$ cat src/rtl/spi_pkg.sv
// Shared types and frame constants for the SPI master and its SCLK timing helper.
package spi_pkg;

    typedef enum logic [2:0] {
        IDLE,
        SETUP,
        SHIFT,
        HOLD,
        GAP
    } spi_state_t;

    localparam logic SPI_CMD_READ   = 1'b1;
    localparam logic SPI_CMD_WRITE  = 1'b0;
    localparam int   SPI_FRAME_BITS = 16;
    localparam int   SPI_ADDR_W     = 7;
    localparam int   SPI_DATA_W     = 8;

    function automatic logic [SPI_FRAME_BITS-1:0] spi_pack_frame(
        input logic [SPI_ADDR_W-1:0] addr,
        input logic                  rw,
        input logic [SPI_DATA_W-1:0] data
    );
        return {addr, rw, data};
    endfunction

endpackage

$ cat src/rtl/spi_sclk_tick.sv
// SCLK half-period timer: counts CLK_DIV clk cycles per phase and toggles SCLK
// only while shifting; half/rise/fall strobes mark the clk edge ending a phase.
module spi_sclk_tick #(
    parameter int CLK_DIV = 4
) (
    input  logic clk,
    input  logic reset_n,
    input  logic clr_i,
    input  logic en_i,
    input  logic shift_i,
    output logic sclk_o,
    output logic half_tick_o,
    output logic rise_tick_o,
    output logic fall_tick_o
);

    localparam int CNT_W = (CLK_DIV > 1) ? $clog2(CLK_DIV) : 1;
    localparam logic [CNT_W-1:0] RELOAD = CNT_W'(CLK_DIV - 1);

    logic [CNT_W-1:0] cnt_q, cnt_d;
    logic             sclk_q, sclk_d;
    logic             half_tick, rise_tick, fall_tick;

    always_comb begin
        half_tick = en_i && (cnt_q == '0);
        rise_tick = half_tick && shift_i && !sclk_q;
        fall_tick = half_tick && sclk_q;

        cnt_d  = cnt_q;
        sclk_d = sclk_q;
        if (clr_i) begin
            cnt_d  = RELOAD;
            sclk_d = 1'b0;
        end else begin
            if (en_i) begin
                cnt_d = (cnt_q == '0) ? RELOAD : cnt_q - CNT_W'(1);
            end
            if (rise_tick) begin
                sclk_d = 1'b1;
            end else if (fall_tick) begin
                sclk_d = 1'b0;
            end
        end
    end

    always_ff @(posedge clk) begin
        if (!reset_n) begin
            cnt_q  <= RELOAD;
            sclk_q <= 1'b0;
        end else begin
            cnt_q  <= cnt_d;
            sclk_q <= sclk_d;
        end
    end

    assign sclk_o      = sclk_q;
    assign half_tick_o = half_tick;
    assign rise_tick_o = rise_tick;
    assign fall_tick_o = fall_tick;

endmodule

$ cat src/rtl/spi_master.sv
// SPI master for 16-bit {addr, rw, data} frames with registered pin outputs.
// Define SPI_MASTER_LOOPBACK_EN to read back the transmitted byte instead of MISO.
module spi_master
    import spi_pkg::*;
#(
    parameter int CLK_DIV = 4,
    parameter int CS_GAP  = 8,
    parameter int ADDR_W  = SPI_ADDR_W,
    parameter int DATA_W  = SPI_DATA_W
) (
    input  logic              clk,
    input  logic              reset_n,
    input  logic              start,
    input  logic              rw,
    input  logic [ADDR_W-1:0] addr,
    input  logic [DATA_W-1:0] wdata,
    output logic              ready,
    output logic              done,
    output logic [DATA_W-1:0] rdata,
    output logic              sclk_pin,
    output logic              cs_pin,
    output logic              mosi_pin,
    input  logic              miso_pin
);

    localparam int FRAME_W = ADDR_W + 1 + DATA_W;
    localparam int GAP_W   = (CS_GAP > 1) ? $clog2(CS_GAP) : 1;
    localparam logic [4:0]       BIT_END    = 5'(FRAME_W);
    localparam logic [4:0]       DATA_FIRST = 5'(ADDR_W + 1);
    localparam logic [GAP_W-1:0] GAP_LOAD   = GAP_W'(CS_GAP - 1);

    spi_state_t         state_q, state_d;
    logic [4:0]         bit_q, bit_d;
    logic [4:0]         bit_next;
    logic [GAP_W-1:0]   gap_q, gap_d;
    logic [FRAME_W-1:0] sh_q, sh_d;
    logic [DATA_W-1:0]  rx_q, rx_d;
    logic [DATA_W-1:0]  rdata_q, rdata_d;
    logic               rw_q, rw_d;
    logic               cs_q, cs_d;
    logic               mosi_q, mosi_d;
    logic               done_q, done_d;
    logic               ready_q, ready_d;

    logic tick_clr, tick_en, tick_shift;
    logic sclk_w, half_tick, rise_tick, fall_tick;
    logic miso_src, tx_mask;

    assign tick_clr   = (state_q == IDLE);
    assign tick_en    = (state_q == SETUP) || (state_q == SHIFT) || (state_q == HOLD);
    assign tick_shift = (state_q == SHIFT);
    assign bit_next   = bit_q + 5'd1;

`ifdef SPI_MASTER_LOOPBACK_EN
    logic unused_miso;
    assign unused_miso = miso_pin;
    assign miso_src    = mosi_q;
    assign tx_mask     = 1'b0;
`else
    assign miso_src = miso_pin;
    // Read frames send zeros in the data byte so the slave sees a clean command.
    assign tx_mask  = (rw_q == SPI_CMD_READ) && (bit_next >= DATA_FIRST);
`endif

    spi_sclk_tick #(
        .CLK_DIV(CLK_DIV)
    ) u_sclk_tick (
        .clk        (clk),
        .reset_n    (reset_n),
        .clr_i      (tick_clr),
        .en_i       (tick_en),
        .shift_i    (tick_shift),
        .sclk_o     (sclk_w),
        .half_tick_o(half_tick),
        .rise_tick_o(rise_tick),
        .fall_tick_o(fall_tick)
    );

    always_comb begin
        state_d = state_q;
        bit_d   = bit_q;
        gap_d   = gap_q;
        sh_d    = sh_q;
        rx_d    = rx_q;
        rdata_d = rdata_q;
        rw_d    = rw_q;
        cs_d    = cs_q;
        mosi_d  = mosi_q;
        done_d  = 1'b0;

        case (state_q)
            IDLE: begin
                cs_d   = 1'b1;
                mosi_d = 1'b0;
                if (start) begin
                    sh_d    = {addr, rw, wdata};
                    rw_d    = rw;
                    mosi_d  = addr[ADDR_W-1];
                    cs_d    = 1'b0;
                    bit_d   = '0;
                    state_d = SETUP;
                end
            end
            SETUP: begin
                if (half_tick) begin
                    state_d = SHIFT;
                end
            end
            SHIFT: begin
                // MISO is sampled on the clk edge that raises SCLK.
                if (rise_tick && (rw_q == SPI_CMD_READ) && (bit_q >= DATA_FIRST)) begin
                    rx_d = {rx_q[DATA_W-2:0], miso_src};
                end
                if (fall_tick) begin
                    bit_d = bit_next;
                    if (bit_next == BIT_END) begin
                        mosi_d  = 1'b0;
                        state_d = HOLD;
                    end else begin
                        sh_d   = {sh_q[FRAME_W-2:0], 1'b0};
                        mosi_d = sh_q[FRAME_W-2] & ~tx_mask;
                    end
                end
            end
            HOLD: begin
                if (half_tick) begin
                    cs_d    = 1'b1;
                    gap_d   = GAP_LOAD;
                    state_d = GAP;
                end
            end
            GAP: begin
                if (gap_q == '0) begin
                    done_d  = 1'b1;
                    state_d = IDLE;
                    if (rw_q == SPI_CMD_READ) begin
                        rdata_d = rx_q;
                    end
                end else begin
                    gap_d = gap_q - GAP_W'(1);
                end
            end
            default: begin
                cs_d    = 1'b1;
                mosi_d  = 1'b0;
                state_d = IDLE;
            end
        endcase

        ready_d = (state_d == IDLE);
    end

    always_ff @(posedge clk) begin
        if (!reset_n) begin
            state_q <= IDLE;
            bit_q   <= '0;
            gap_q   <= '0;
            rw_q    <= SPI_CMD_WRITE;
            cs_q    <= 1'b1;
            mosi_q  <= 1'b0;
            done_q  <= 1'b0;
            ready_q <= 1'b1;
            rdata_q <= '0;
        end else begin
            state_q <= state_d;
            bit_q   <= bit_d;
            gap_q   <= gap_d;
            rw_q    <= rw_d;
            cs_q    <= cs_d;
            mosi_q  <= mosi_d;
            done_q  <= done_d;
            ready_q <= ready_d;
            rdata_q <= rdata_d;
        end
    end

    always_ff @(posedge clk) begin
        sh_q <= sh_d;
        rx_q <= rx_d;
    end

    assign ready    = ready_q;
    assign done     = done_q;
    assign rdata    = rdata_q;
    assign sclk_pin = sclk_w;
    assign cs_pin   = cs_q;
    assign mosi_pin = mosi_q;

endmodule
$ cat config.mk
export PLATFORM = asap7
export DESIGN_NAME = spi_master
export DESIGN_NICKNAME = d
export VERILOG_FILES = /design/src/rtl/spi_pkg.sv /design/src/rtl/spi_sclk_tick.sv /design/src/rtl/spi_master.sv
export SDC_FILE = /design/constraint.sdc
export NUM_CORES = 1
export LEC_CHECK = 0
export ABC_AREA = 1
export BUFFER_PORTS_ARGS = -buffer_cell BUFx4_ASAP7_75t_R
export CORE_MARGIN = 1
export CORE_UTILIZATION = 40
export CORNER = BC
export DETAILED_ROUTE_END_ITERATION = 7
export GPL_TIMING_DRIVEN = 1
export SYNTH_ARGS = -nofsm -noshare
export SYNTH_HDL_FRONTEND = slang
export SYNTH_SLANG_ARGS = --single-unit
export TNS_END_PERCENT = 10
$ cat constraint.sdc
# times in ps, capacitances in fF
create_clock -name clk -period 340 [get_ports clk]
set_input_delay 17 -clock clk [delete_from_list [all_inputs] [get_ports clk]]
set_output_delay 17 -clock clk [all_outputs]
set_load 1 [all_outputs]
==> run_results.csv, run 1 <==
group,metric,value,unit
synthesis,yosys_warnings,1,
critical_path,r2r_slack,80,ps
power,p_per_area,10500,nW/um2
timing,timing.final.hold_violations,0,
critical_path,crit_type,"flip-flop to flip-flop",
job,maxCapViolCount,0,
detailed_routing,drcViolationCount,0,
detailed_routing,wl,613,um
clock_tree,clkSinkCount,50,
timing,finalCritPeriodShare,76.4,%
critical_path,r2r-end,"sh_q[11]$_DFFE_PP_",
clock_tree,clk_latency,44,ps
detailed_routing,dr_wl_m3,290,um
critical_path,path_max_fanout,24,
timing,grt_setup_unrepaired,"false",
detailed_routing,wl_m4,41,um
finish,area_delta_synth_final,14.6,%
finish,nFillCells,529,
timing,whs,2.12,ps
global_route,overflow,0,
clock_tree,cts.htree.levels,2,
synthesis,yosysSeqAreaShare,37.5,%
timing,finalSetupViolCount,0,
finish,fin_nets,359,
critical_path,critPathArrivalTime,294,ps
timing,setup_tns,0,ps
floorplanning,fp.coreArea,95.5,um2
detailed_routing,ant_nets,0,
timing,max_freq,3850,MHz
global_route,grt_pass1_vias,2373,
synthesis,synthDistinctLibCells,23,
critical_path,r2r_cells,6,
floorplanning,rows,36,
finish,drive_above_1_share,30.0,%
worst_hold_path,min_path_type,"primary input to flip-flop",
timing,slew_viol_final,0,
global_route,grt_util_all_layers,5.73,%
detailed_routing,via_per_inst,5.78,
floorplanning,ios,33,
worst_hold_path,holdPathStages,4,
global_route,grt_max_degree,25,
timing,relSlewSlack,66.8,%
synthesis,syn_inst,305,
placed_design,numPortBuffers,32,
timing,finClkSkew,4.26,ps
synthesis,synth.avg_cell_area,0.127,um2
clock_tree,clkTransAtPathRegs,36,ps
critical_path,worstPathRequired,374,ps
run_status,status,"complete, no violations",
detailed_routing,drtIter0Drc,26,
clock_tree,cts-root-buf,"BUFx2",
placed_design,place.gp.congestion,0.535,
power,power.leakage,28.4,nW
floorplanning,die_area,141,um2
floorplanning,die_h,11.9,um
synthesis,synth_area,38.9,um2
global_route,grt_pass1_wl,1.02,mm
synthesis,yosysTopAreaCell,"DFFHQNx1",
timing,fin_crit,260,ps
detailed_routing,vias,2383,
timing,worstMarginPinSlew,106,ps
power,ir_drop,2.65,mV
detailed_routing,wire_per_inst,1.49,um
synthesis,synth.area.top_cells,"DFFHQNx1 37%, NAND2x1 9.4%, AOI21x1 6.9%, AO21x1 6.5%, NAND3x1 6.2%",
critical_path,crit_path_end_kind,"flip-flop",
clock_tree,cts_resized,0,
worst_hold_path,holdCritStartpoint,"addr[0]",
worst_hold_path,worstHoldEndpoint,"sh_q[9]$_DFFE_PP_",
detailed_routing,drt-m2-wl,266,um
clock_tree,clockBufferDepth,2,
synthesis,synth_top_cell_area_share,37.5,%
detailed_routing,drtPass1Iterations,4,
critical_path,critPathLaunchType,"flip-flop",
clock_tree,cts_tree,"done",
synthesis,ys_seq_elements,50,
floorplanning,fp.dieW,11.9,um
floorplanning,start_util,40.7,%
placed_design,dp_hpwl,444,um
finish,diodes,0,
clock_tree,cts_made_buffers,5,
synthesis,synth_nets,325,
critical_path,rr_startpoint,"state_q[0]$_SDFF_PN0_",
==> metal layers <==
layer | vias to the layer above | global-route usage, % | part of all wire [%]
M1 | 1032 | - | -
M6 | 0 | 0 | 0
M2 | 1264 | 12.4 | 43
M4 | 18 | 2.21 | 6.7
M5 | 0 | 1.72 | 2.4
M7 | - | 0 | 0
M3 | 69 | 11.6 | 47
==> where the power goes <==
part	internal [mW]	switching [mW]
logic	0.0332	0.0423
registers	0.239	0.00540
clock network	0.0697	0.0794
==> placed cells by master, fill, tap and decap left out, drive strengths merged <==
cell / synthesis / final
DFFHQN: 50 / 50
AOI21: 23 / 23
NOR3: 1 / 1
OR4: 1 / 1
AO21: 29 / 29
NOR2: 13 / 13
OA211: 2 / 2
NAND3: 16 / 16
XOR2: 4 / 4
INV: 44 / 45
OA21: 12 / 12
AND2: 21 / 21
OAI21: 15 / 15
BUF: 14 / 48
NAND2: 53 / 53
AND3: 7 / 7
==> kinds of logic (layout without fill, tap and decap cells) <==
family	Yosys count	after routing	share of synthesized area [%]
simple gates	112	112	30.6
compound gates	81	81	21.7
flops	50	50	37.5
xor+xnor	4	4	1.65
buf+inv	58	93	8.62
==> registers in the layout, indices dropped and copies added, names as in the netlist <==
signal              flops
gap_q                   3
u_sclk_tick.sclk_o      1
ready                   1
bit_q                   5
sh_q                   15
rw_q                    1
state_q                 3
done                    1
cs_pin                  1
rx_q                    8
rdata                   8
u_sclk_tick.cnt_q       2
mosi_pin                1
==> final cells by class <==
type	instances	area, um2	area share [%]
clock inverters	1	0.117	0.262
flip-flops and latches	50	14.6	32.7
repair buffers	41	3.97	8.90
well taps	72	2.10	4.71
clock buffers	7	0.919	2.06
inverters	44	1.94	4.35
multi-input cells	197	21.0	47.0
==> worst max-delay path by stage <==
stage	endpoint	startpoint
3_3_place_gp	sh_q[11]$_DFFE_PP_	state_q[0]$_SDFF_PN0_
3_5_place_dp	sh_q[11]$_DFFE_PP_	state_q[0]$_SDFF_PN0_
5_1_grt	sh_q[11]$_DFFE_PP_	state_q[0]$_SDFF_PN0_
2_1_floorplan	sh_q[11]$_DFFE_PP_	state_q[2]$_SDFF_PN0_
4_1_cts	sh_q[11]$_DFFE_PP_	state_q[0]$_SDFF_PN0_
6_report	sh_q[11]$_DFFE_PP_	state_q[0]$_SDFF_PN0_
==> Yosys cell counts, drive strengths merged <==
library cell	number
NAND3	16
NAND2	53
AO21	29
OAI21	15
NOR3	1
XOR2	4
AOI21	23
AND3	7
OA211	2
AND2	21
NOR2	13
INV	44
DFFHQN	50
OR4	1
OA21	12
BUF	14
==> repair_timing <==
item	CTS	global route
hold buffers	5	1
endpoints found under the setup margin	0	0
setup buffers	0	0
endpoints found under the hold margin	8	1
==> through the flow <==
step / power (mW) / std cells / area, um2 / utilization (%) / setup slack, ps
floorplan: 0.315 / 305 / 38.9 / - / 147
global placement: 0.327 / 398 / 43.1 / 45.1 / 84.1
detailed placement: 0.327 / 398 / 43.1 / 45.1 / 82.3
CTS: 0.472 / 411 / 44.5 / 46.6 / 78.3
global route: 0.482 / 412 / 44.6 / 46.7 / 66.7
finish: 0.469 / 412 / 44.6 / 46.7 / 80.1
==> critical path, stage by stage (launching register included) <==
cell      delay (ps)
DFFHQNx1          56
NAND2x1           20
NOR2x2            41
AOI21x1           49
NAND2x2           50
NAND2x1           17
NAND2x2           12
(Power assumes the default switching activity.)
==> run 2, diff against run 1 <==
==> constraint.sdc (replaced) <==
# times in ps, capacitances in fF
create_clock -name clk -period 240 [get_ports clk]
set_input_delay 12 -clock clk [delete_from_list [all_inputs] [get_ports clk]]
set_output_delay 12 -clock clk [all_outputs]
set_load 1 [all_outputs]
==> run 2 against run 1 <==
Setup slack worse by 53 ps. Sequential power up 42%. Critical path depth up 1. Critical path type unchanged. Highest routed layer unchanged.
==> run_results.csv, run 2 (synthesized netlist as in run 1, its figures left out) <==
group,metric,value,unit
timing,relSlewSlack,78.2,%
critical_path,critPathArrivalTime,245,ps
power,p_per_area,14500,nW/um2
floorplanning,die_area,141,um2
critical_path,r2r-end,"rx_q[7]$_DFFE_PP_",
floorplanning,start_util,40.7,%
clock_tree,clk_latency,44,ps
clock_tree,clockBufferDepth,2,
critical_path,crit_family,"simple AND/OR/NAND/NOR gates",
critical_path,r2r_slack,27,ps
critical_path,critPathLaunchType,"flip-flop",
placed_design,place.gp.congestion,0.541,
timing,worstMarginPinSlew,69.8,ps
critical_path,crit_top_cell,"BUFx3",
timing,finClkSkew,4.35,ps
critical_path,path_max_fanout,9,
timing,finalSetupViolCount,0,
clock_tree,cts.htree.levels,2,
run_status,status,"complete, no violations",
detailed_routing,vias,2469,
finish,area_delta_synth_final,18.7,%
detailed_routing,drcViolationCount,0,
floorplanning,fp.dieW,11.9,um
floorplanning,rows,36,
timing,timing.final.hold_violations,0,
global_route,grt_pass1_vias,2505,
finish,fin_nets,378,
placed_design,dp_hpwl,462,um
floorplanning,die_h,11.9,um
clock_tree,clkTransAtPathRegs,36,ps
critical_path,critPathMaxStageDelay,55,ps
finish,regMostFlops,"sh_q",
worst_hold_path,worstHoldEndpoint,"sh_q[6]$_DFFE_PP_",
critical_path,r2r_cells,7,
worst_hold_path,min_path_type,"primary input to flip-flop",
finish,drive_above_1_share,33.7,%
critical_path,crit_type,"flip-flop to flip-flop",
worst_hold_path,holdPathStages,4,
global_route,overflow,0,
critical_path,worstPathRequired,272,ps
floorplanning,ios,33,
global_route,grt_util_all_layers,5.94,%
power,ir_drop,4.59,mV
clock_tree,cts-root-buf,"BUFx2",
power,p_total,668,uW
critical_path,path_cells,"NAND2x1, NOR2x2, BUFx3, AND3x1, BUFx3, AO21x1, OAI21x1",
finish,fin_util,48.3,%
detailed_routing,wire_per_inst,1.47,um
timing,fin_crit,213,ps
detailed_routing,drtPass1Iterations,4,
timing,slew_viol_final,0,
timing,max_freq,4700,MHz
finish,final_cell_mix,"50 x DFFHQNx1, 43 x INVx1, 42 x NAND2x1",
critical_path,rr_startpoint,"state_q[0]$_SDFF_PN0_",
finish,mostFrequentLayoutCell,"DFFHQNx1",
clock_tree,cts_resized,0,
finish,diodes,0,
critical_path,crit_path_end_kind,"flip-flop",
detailed_routing,via_per_inst,5.73,
finish,final_cells,431,
timing,setup_tns,0,ps
detailed_routing,wl,632,um
clock_tree,cts_setup_buffers,0,
placed_design,numPortBuffers,32,
clock_tree,cts_tree,"done",
global_route,grt_pass1_wl,1.08,mm
job,maxCapViolCount,0,
critical_path,slowest_stage,"DFFHQNx1",
clock_tree,cts_made_buffers,5,
power,power.leakage,29.9,nW
clock_tree,hold_buffers,19,
critical_path,crit_buf_inv,2,
floorplanning,fp.coreArea,95.5,um2
global_route,grt_max_degree,17,
timing,finalCritPeriodShare,88.6,%
finish,largest_reg_flops,15,
worst_hold_path,holdCritStartpoint,"wdata[6]",
placed_design,dp.cells,403,
clock_tree,clkSinkCount,50,
detailed_routing,ant_nets,0,
timing,grt_setup_unrepaired,"false",
timing,whs,4.62,ps
detailed_routing,drtIter0Drc,37,
run 2: cell types whose count changed in the layout (fill, tap and decap cells not counted):
cell and delta:
BUFx2 +14, BUFx3 +3, BUFx6f +2
run 2: how the worst max path moves through the flow:
| stage | startpoint | to | slack (ps) | cells past startpoint |
|---|---|---|---|---|
| 2_1_floorplan | state_q[2]$_SDFF_PN0_ | sh_q[11]$_DFFE_PP_ | 47 | 9 |
| 3_3_place_gp | state_q[2]$_SDFF_PN0_ | sh_q[5]$_DFFE_PP_ | 33 | 7 |
| 3_5_place_dp | state_q[0]$_SDFF_PN0_ | sh_q[4]$_DFFE_PP_ | 30 | 7 |
| 4_1_cts | state_q[0]$_SDFF_PN0_ | sh_q[2]$_DFFE_PP_ | 27 | 7 |
| 5_1_grt | state_q[0]$_SDFF_PN0_ | rx_q[2]$_DFFE_PP_ | 18 | 7 |
| 6_report | state_q[0]$_SDFF_PN0_ | rx_q[7]$_DFFE_PP_ | 27 | 7 |
run 2: power breakdown:
group          internal [mW]  total (mW)  switching [mW]
logic                 0.0505       0.112          0.0612
registers              0.339       0.346         0.00769
clock network         0.0988       0.210           0.112
run 2: worst min-delay path, stage by stage:
cell     delay (ps)
BUFx4            15
OA21x2           17
NAND3x1          10
NAND2x1           6
run 2: final cells by class:
class                           instances  area [um2]
Inverter                               44        1.94
Timing Repair Buffer                   60        5.54
Sequential cell                        50        14.6
Multi-Input combinational cell        197        21.0
Clock buffer                            7       0.919
Tap cell                               72        2.10
Fill cell                             519        49.4
Clock inverter                          1       0.117
run 2: metrics by stage:
stage	setup slack [ps]	area [um2]
finish	27.2	46.1
detailed placement	29.9	43.7
CTS	27.4	46.1
global placement	33.1	43.7
floorplan	46.7	38.9
global route	18.3	46.1
run 2: metal layers:
metal | GRT usage, % | vias to the layer above | wire length (um)
M1 | - | 1070 | -
M2 | 13.2 | 1305 | 275
M3 | 12.0 | 78 | 299
M4 | 2.24 | 16 | 42
M5 | 1.63 | 0 | 15
M6 | 0 | 0 | 0
M7 | 0 | - | 0
==> run 3, diff against run 2 <==
--- a/config.mk
+++ b/config.mk
@@ -5,13 +5,14 @@
 export SDC_FILE = /design/constraint.sdc
 export NUM_CORES = 1
 export LEC_CHECK = 0
-export ABC_AREA = 1
 export BUFFER_PORTS_ARGS = -buffer_cell BUFx4_ASAP7_75t_R
+export CORE_ASPECT_RATIO = 1.5
 export CORE_MARGIN = 1
 export CORE_UTILIZATION = 40
 export CORNER = BC
 export DETAILED_ROUTE_END_ITERATION = 7
 export GPL_TIMING_DRIVEN = 1
+export HOLD_SLACK_MARGIN = 2.0
 export SYNTH_ARGS = -nofsm -noshare
 export SYNTH_HDL_FRONTEND = slang
 export SYNTH_SLANG_ARGS = --single-unit
==> run 3 against run 2 <==
Via count down 4.6%. Critical endpoint is now sh_q[0]$_SDFFCE_PP0P_. Synthesized cell count down 6.9%. Sequential cell count unchanged. Clock power up 30%. Core utilization up 1.0 points. Maximum frequency about the same. Design area down 7.0%. Power up 5.2%. First-iteration DRC count up 14%. Die area down 5.9%.
==> run_results.csv, run 3 <==
group,metric,value,unit
run_status,status,"complete, no violations",
clock_tree,hold_buffers,20,
synthesis,synth_area,35.9,um2
timing,grt_setup_unrepaired,"false",
floorplanning,die_h,13.6,um
synthesis,yosys_warnings,1,
timing,fin_crit,213,ps
power,ir_drop,5.69,mV
placed_design,place.gp.congestion,0.515,
finish,regMostFlops,"sh_q",
power,p_sw,157,uW
critical_path,crit_buf_inv,3,
critical_path,slowest_stage,"DFFHQNx1",
synthesis,synthDistinctLibCells,32,
global_route,grt_max_degree,30,
clock_tree,cts_setup_buffers,0,
timing,relSlewSlack,78.9,%
synthesis,yosysSeqAreaShare,40.7,%
clock_tree,clkSinkCount,50,
finish,fin_util,49.3,%
synthesis,ys_seq_elements,50,
detailed_routing,top_layer,"M5",
timing,finalSetupViolCount,0,
finish,area_delta_synth_final,19.6,%
clock_tree,clkTransAtPathRegs,22,ps
critical_path,critPathArrivalTime,260,ps
clock_tree,cts_resized,0,
finish,mostFrequentLayoutCell,"DFFHQNx1",
global_route,grt_pass1_wl,998,um
power,power.leakage,27.5,nW
detailed_routing,via_per_inst,5.69,
floorplanning,start_util,41.2,%
synthesis,ys.flop_type,"DFFHQNx1",
power,pwr-share-comb,11.4,%
worst_hold_path,min_path_type,"primary input to flip-flop",
synthesis,syn_inst,284,
critical_path,critPathMaxStageDelay,63,ps
critical_path,crit_type,"flip-flop to flip-flop",
finish,final_cells,414,
synthesis,synth_nets,304,
placed_design,placed_area,40.0,um2
timing,worstMarginPinSlew,67.5,ps
finish,final_cell_mix,"50 x DFFHQNx1, 37 x BUFx4, 31 x INVx1, 31 x OA21x2, 30 x NAND2x1",
timing,max_freq,4700,MHz
power,p_per_area,16400,nW/um2
clock_tree,cts-root-buf,"BUFx4",
synthesis,synth.area.top_cells,"DFFHQNx1 41%, OA21x2 8.8%, NAND2x1 7.3%, AO21x1 5.9%, OA211x2 4.9%",
global_route,grt_util_all_layers,5.69,%
floorplanning,fp.coreArea,87.0,um2
timing,timing.final.hold_violations,0,
clock_tree,cts.htree.levels,2,
synthesis,synth_top_cell_area_share,40.7,%
timing,whs,3.62,ps
clock_tree,cts_tree,"done",
detailed_routing,vias,2355,
detailed_routing,wire_per_inst,1.38,um
floorplanning,die_area,132,um2
detailed_routing,dr_wl_m3,283,um
clock_tree,cts_made_buffers,5,
finish,diodes,0,
synthesis,synthTopCellsByCount,"50 x DFFHQNx1, 31 x INVx1, 31 x OA21x2, 30 x NAND2x1, 24 x AO21x1",
detailed_routing,drtIter0Drc,42,
detailed_routing,drcViolationCount,0,
synthesis,yosysMostFrequentCell,"DFFHQNx1",
detailed_routing,drt-m2-wl,246,um
placed_design,numPortBuffers,32,
finish,final_area,42.9,um2
finish,fin_nets,349,
critical_path,crit_family,"flip-flops",
critical_path,critPathLaunchType,"flip-flop",
global_route,grt_pass1_vias,2292,
power,p_sw_share,22.3,%
detailed_routing,drtPass1Iterations,2,
timing,slew_viol_final,0,
placed_design,dp.cells,386,
timing,finalCritPeriodShare,88.7,%
timing,finClkSkew,3.48,ps
finish,drive_above_1_share,41.2,%
power,p_seq_share,49.7,%
power,p_int,547,uW
floorplanning,fp.dieW,9.73,um
job,maxCapViolCount,0,
global_route,overflow,0,
clock_tree,clockBufferDepth,2,
critical_path,path_cells,"INVx2, AND5x2, OAI22x1, BUFx6f, AO32x1, BUFx2",
critical_path,path_max_fanout,29,
floorplanning,ios,33,
clock_tree,clk_latency,45,ps
power,p_clk_share,38.9,%
detailed_routing,ant_nets,0,
timing,setup_tns,0,ps
critical_path,crit_path_end_kind,"flip-flop",
detailed_routing,wl,572,um
synthesis,yosysTopAreaCell,"DFFHQNx1",
finish,largest_reg_flops,15,
synthesis,async_flop_share,0,%
critical_path,worstPathRequired,287,ps
detailed_routing,wl_m4,26,um
floorplanning,rows,42,
placed_design,dp_hpwl,406,um
synthesis,synth.avg_cell_area,0.126,um2
==> run 3: final cells by class <==
class / count / area [um2]
Clock buffer: 7 / 1.39
Clock inverter: 1 / 0.0729
Fill cell: 449 / 44.0
Inverter: 35 / 1.60
Multi-Input combinational cell: 180 / 17.6
Sequential cell: 50 / 14.6
Tap cell: 84 / 2.45
Timing Repair Buffer: 57 / 5.22
==> run 3: logic make-up after synthesis <==
family / after synthesis / share of synthesized area, %
buffers and inverters: 54 / 10.3
AND/OR/NAND/NOR: 98 / 25.4
AO/OA/AOI/OAI: 82 / 23.6
flip-flops: 50 / 40.7
==> run 3: metrics by stage <==
step,total power [mW],worst slack [ps]
3_5_place_dp,0.435,25.0
3_3_place_gp,0.435,25.5
6_report,0.703,27.2
4_1_cts,0.708,27.2
5_1_grt,0.721,19.9
2_1_floorplan,0.420,43.7
==> run 3: routing by layer <==
metal  GRT usage, %  up-vias
M1                -     1035
M6                0        0
M7                0        -
M5             2.02        0
M2             12.0     1242
M3             11.8       64
M4             1.87       14
==> run 3: path summary, 6_finish.rpt <==
check                                            from                                end  slack, ps  cells after the start
worst max register to register  state_q[1]$_SDFF_PN0_              sh_q[0]$_SDFFCE_PP0P_         27                      6
worst min register to register     sh_q[14]$_DFFE_PP_                 sh_q[14]$_DFFE_PP_         46                      2
worst min-delay path                          reset_n  u_sclk_tick.cnt_q[0]$_SDFFE_PP1P_          4                      3
worst max-delay path            state_q[1]$_SDFF_PN0_              sh_q[0]$_SDFFCE_PP0P_         27                      6
==> run 3: power by group through the flow <==
| stage | registers, mW | logic (mW) | clock network (mW) |
|---|---|---|---|
| 2_1_floorplan | 0.359 | 0.0609 | 0 |
| 3_3_place_gp | 0.362 | 0.0727 | 0 |
| 3_5_place_dp | 0.362 | 0.0730 | 0 |
| 4_1_cts | 0.350 | 0.0808 | 0.278 |
| 5_1_grt | 0.350 | 0.0845 | 0.286 |
| 6_report | 0.349 | 0.0801 | 0.274 |
==> run 3: tightest hold or removal path, cell delays in order <==
cell     delay (ps)
BUFx2            10
BUFx4            27
NAND2x1           8
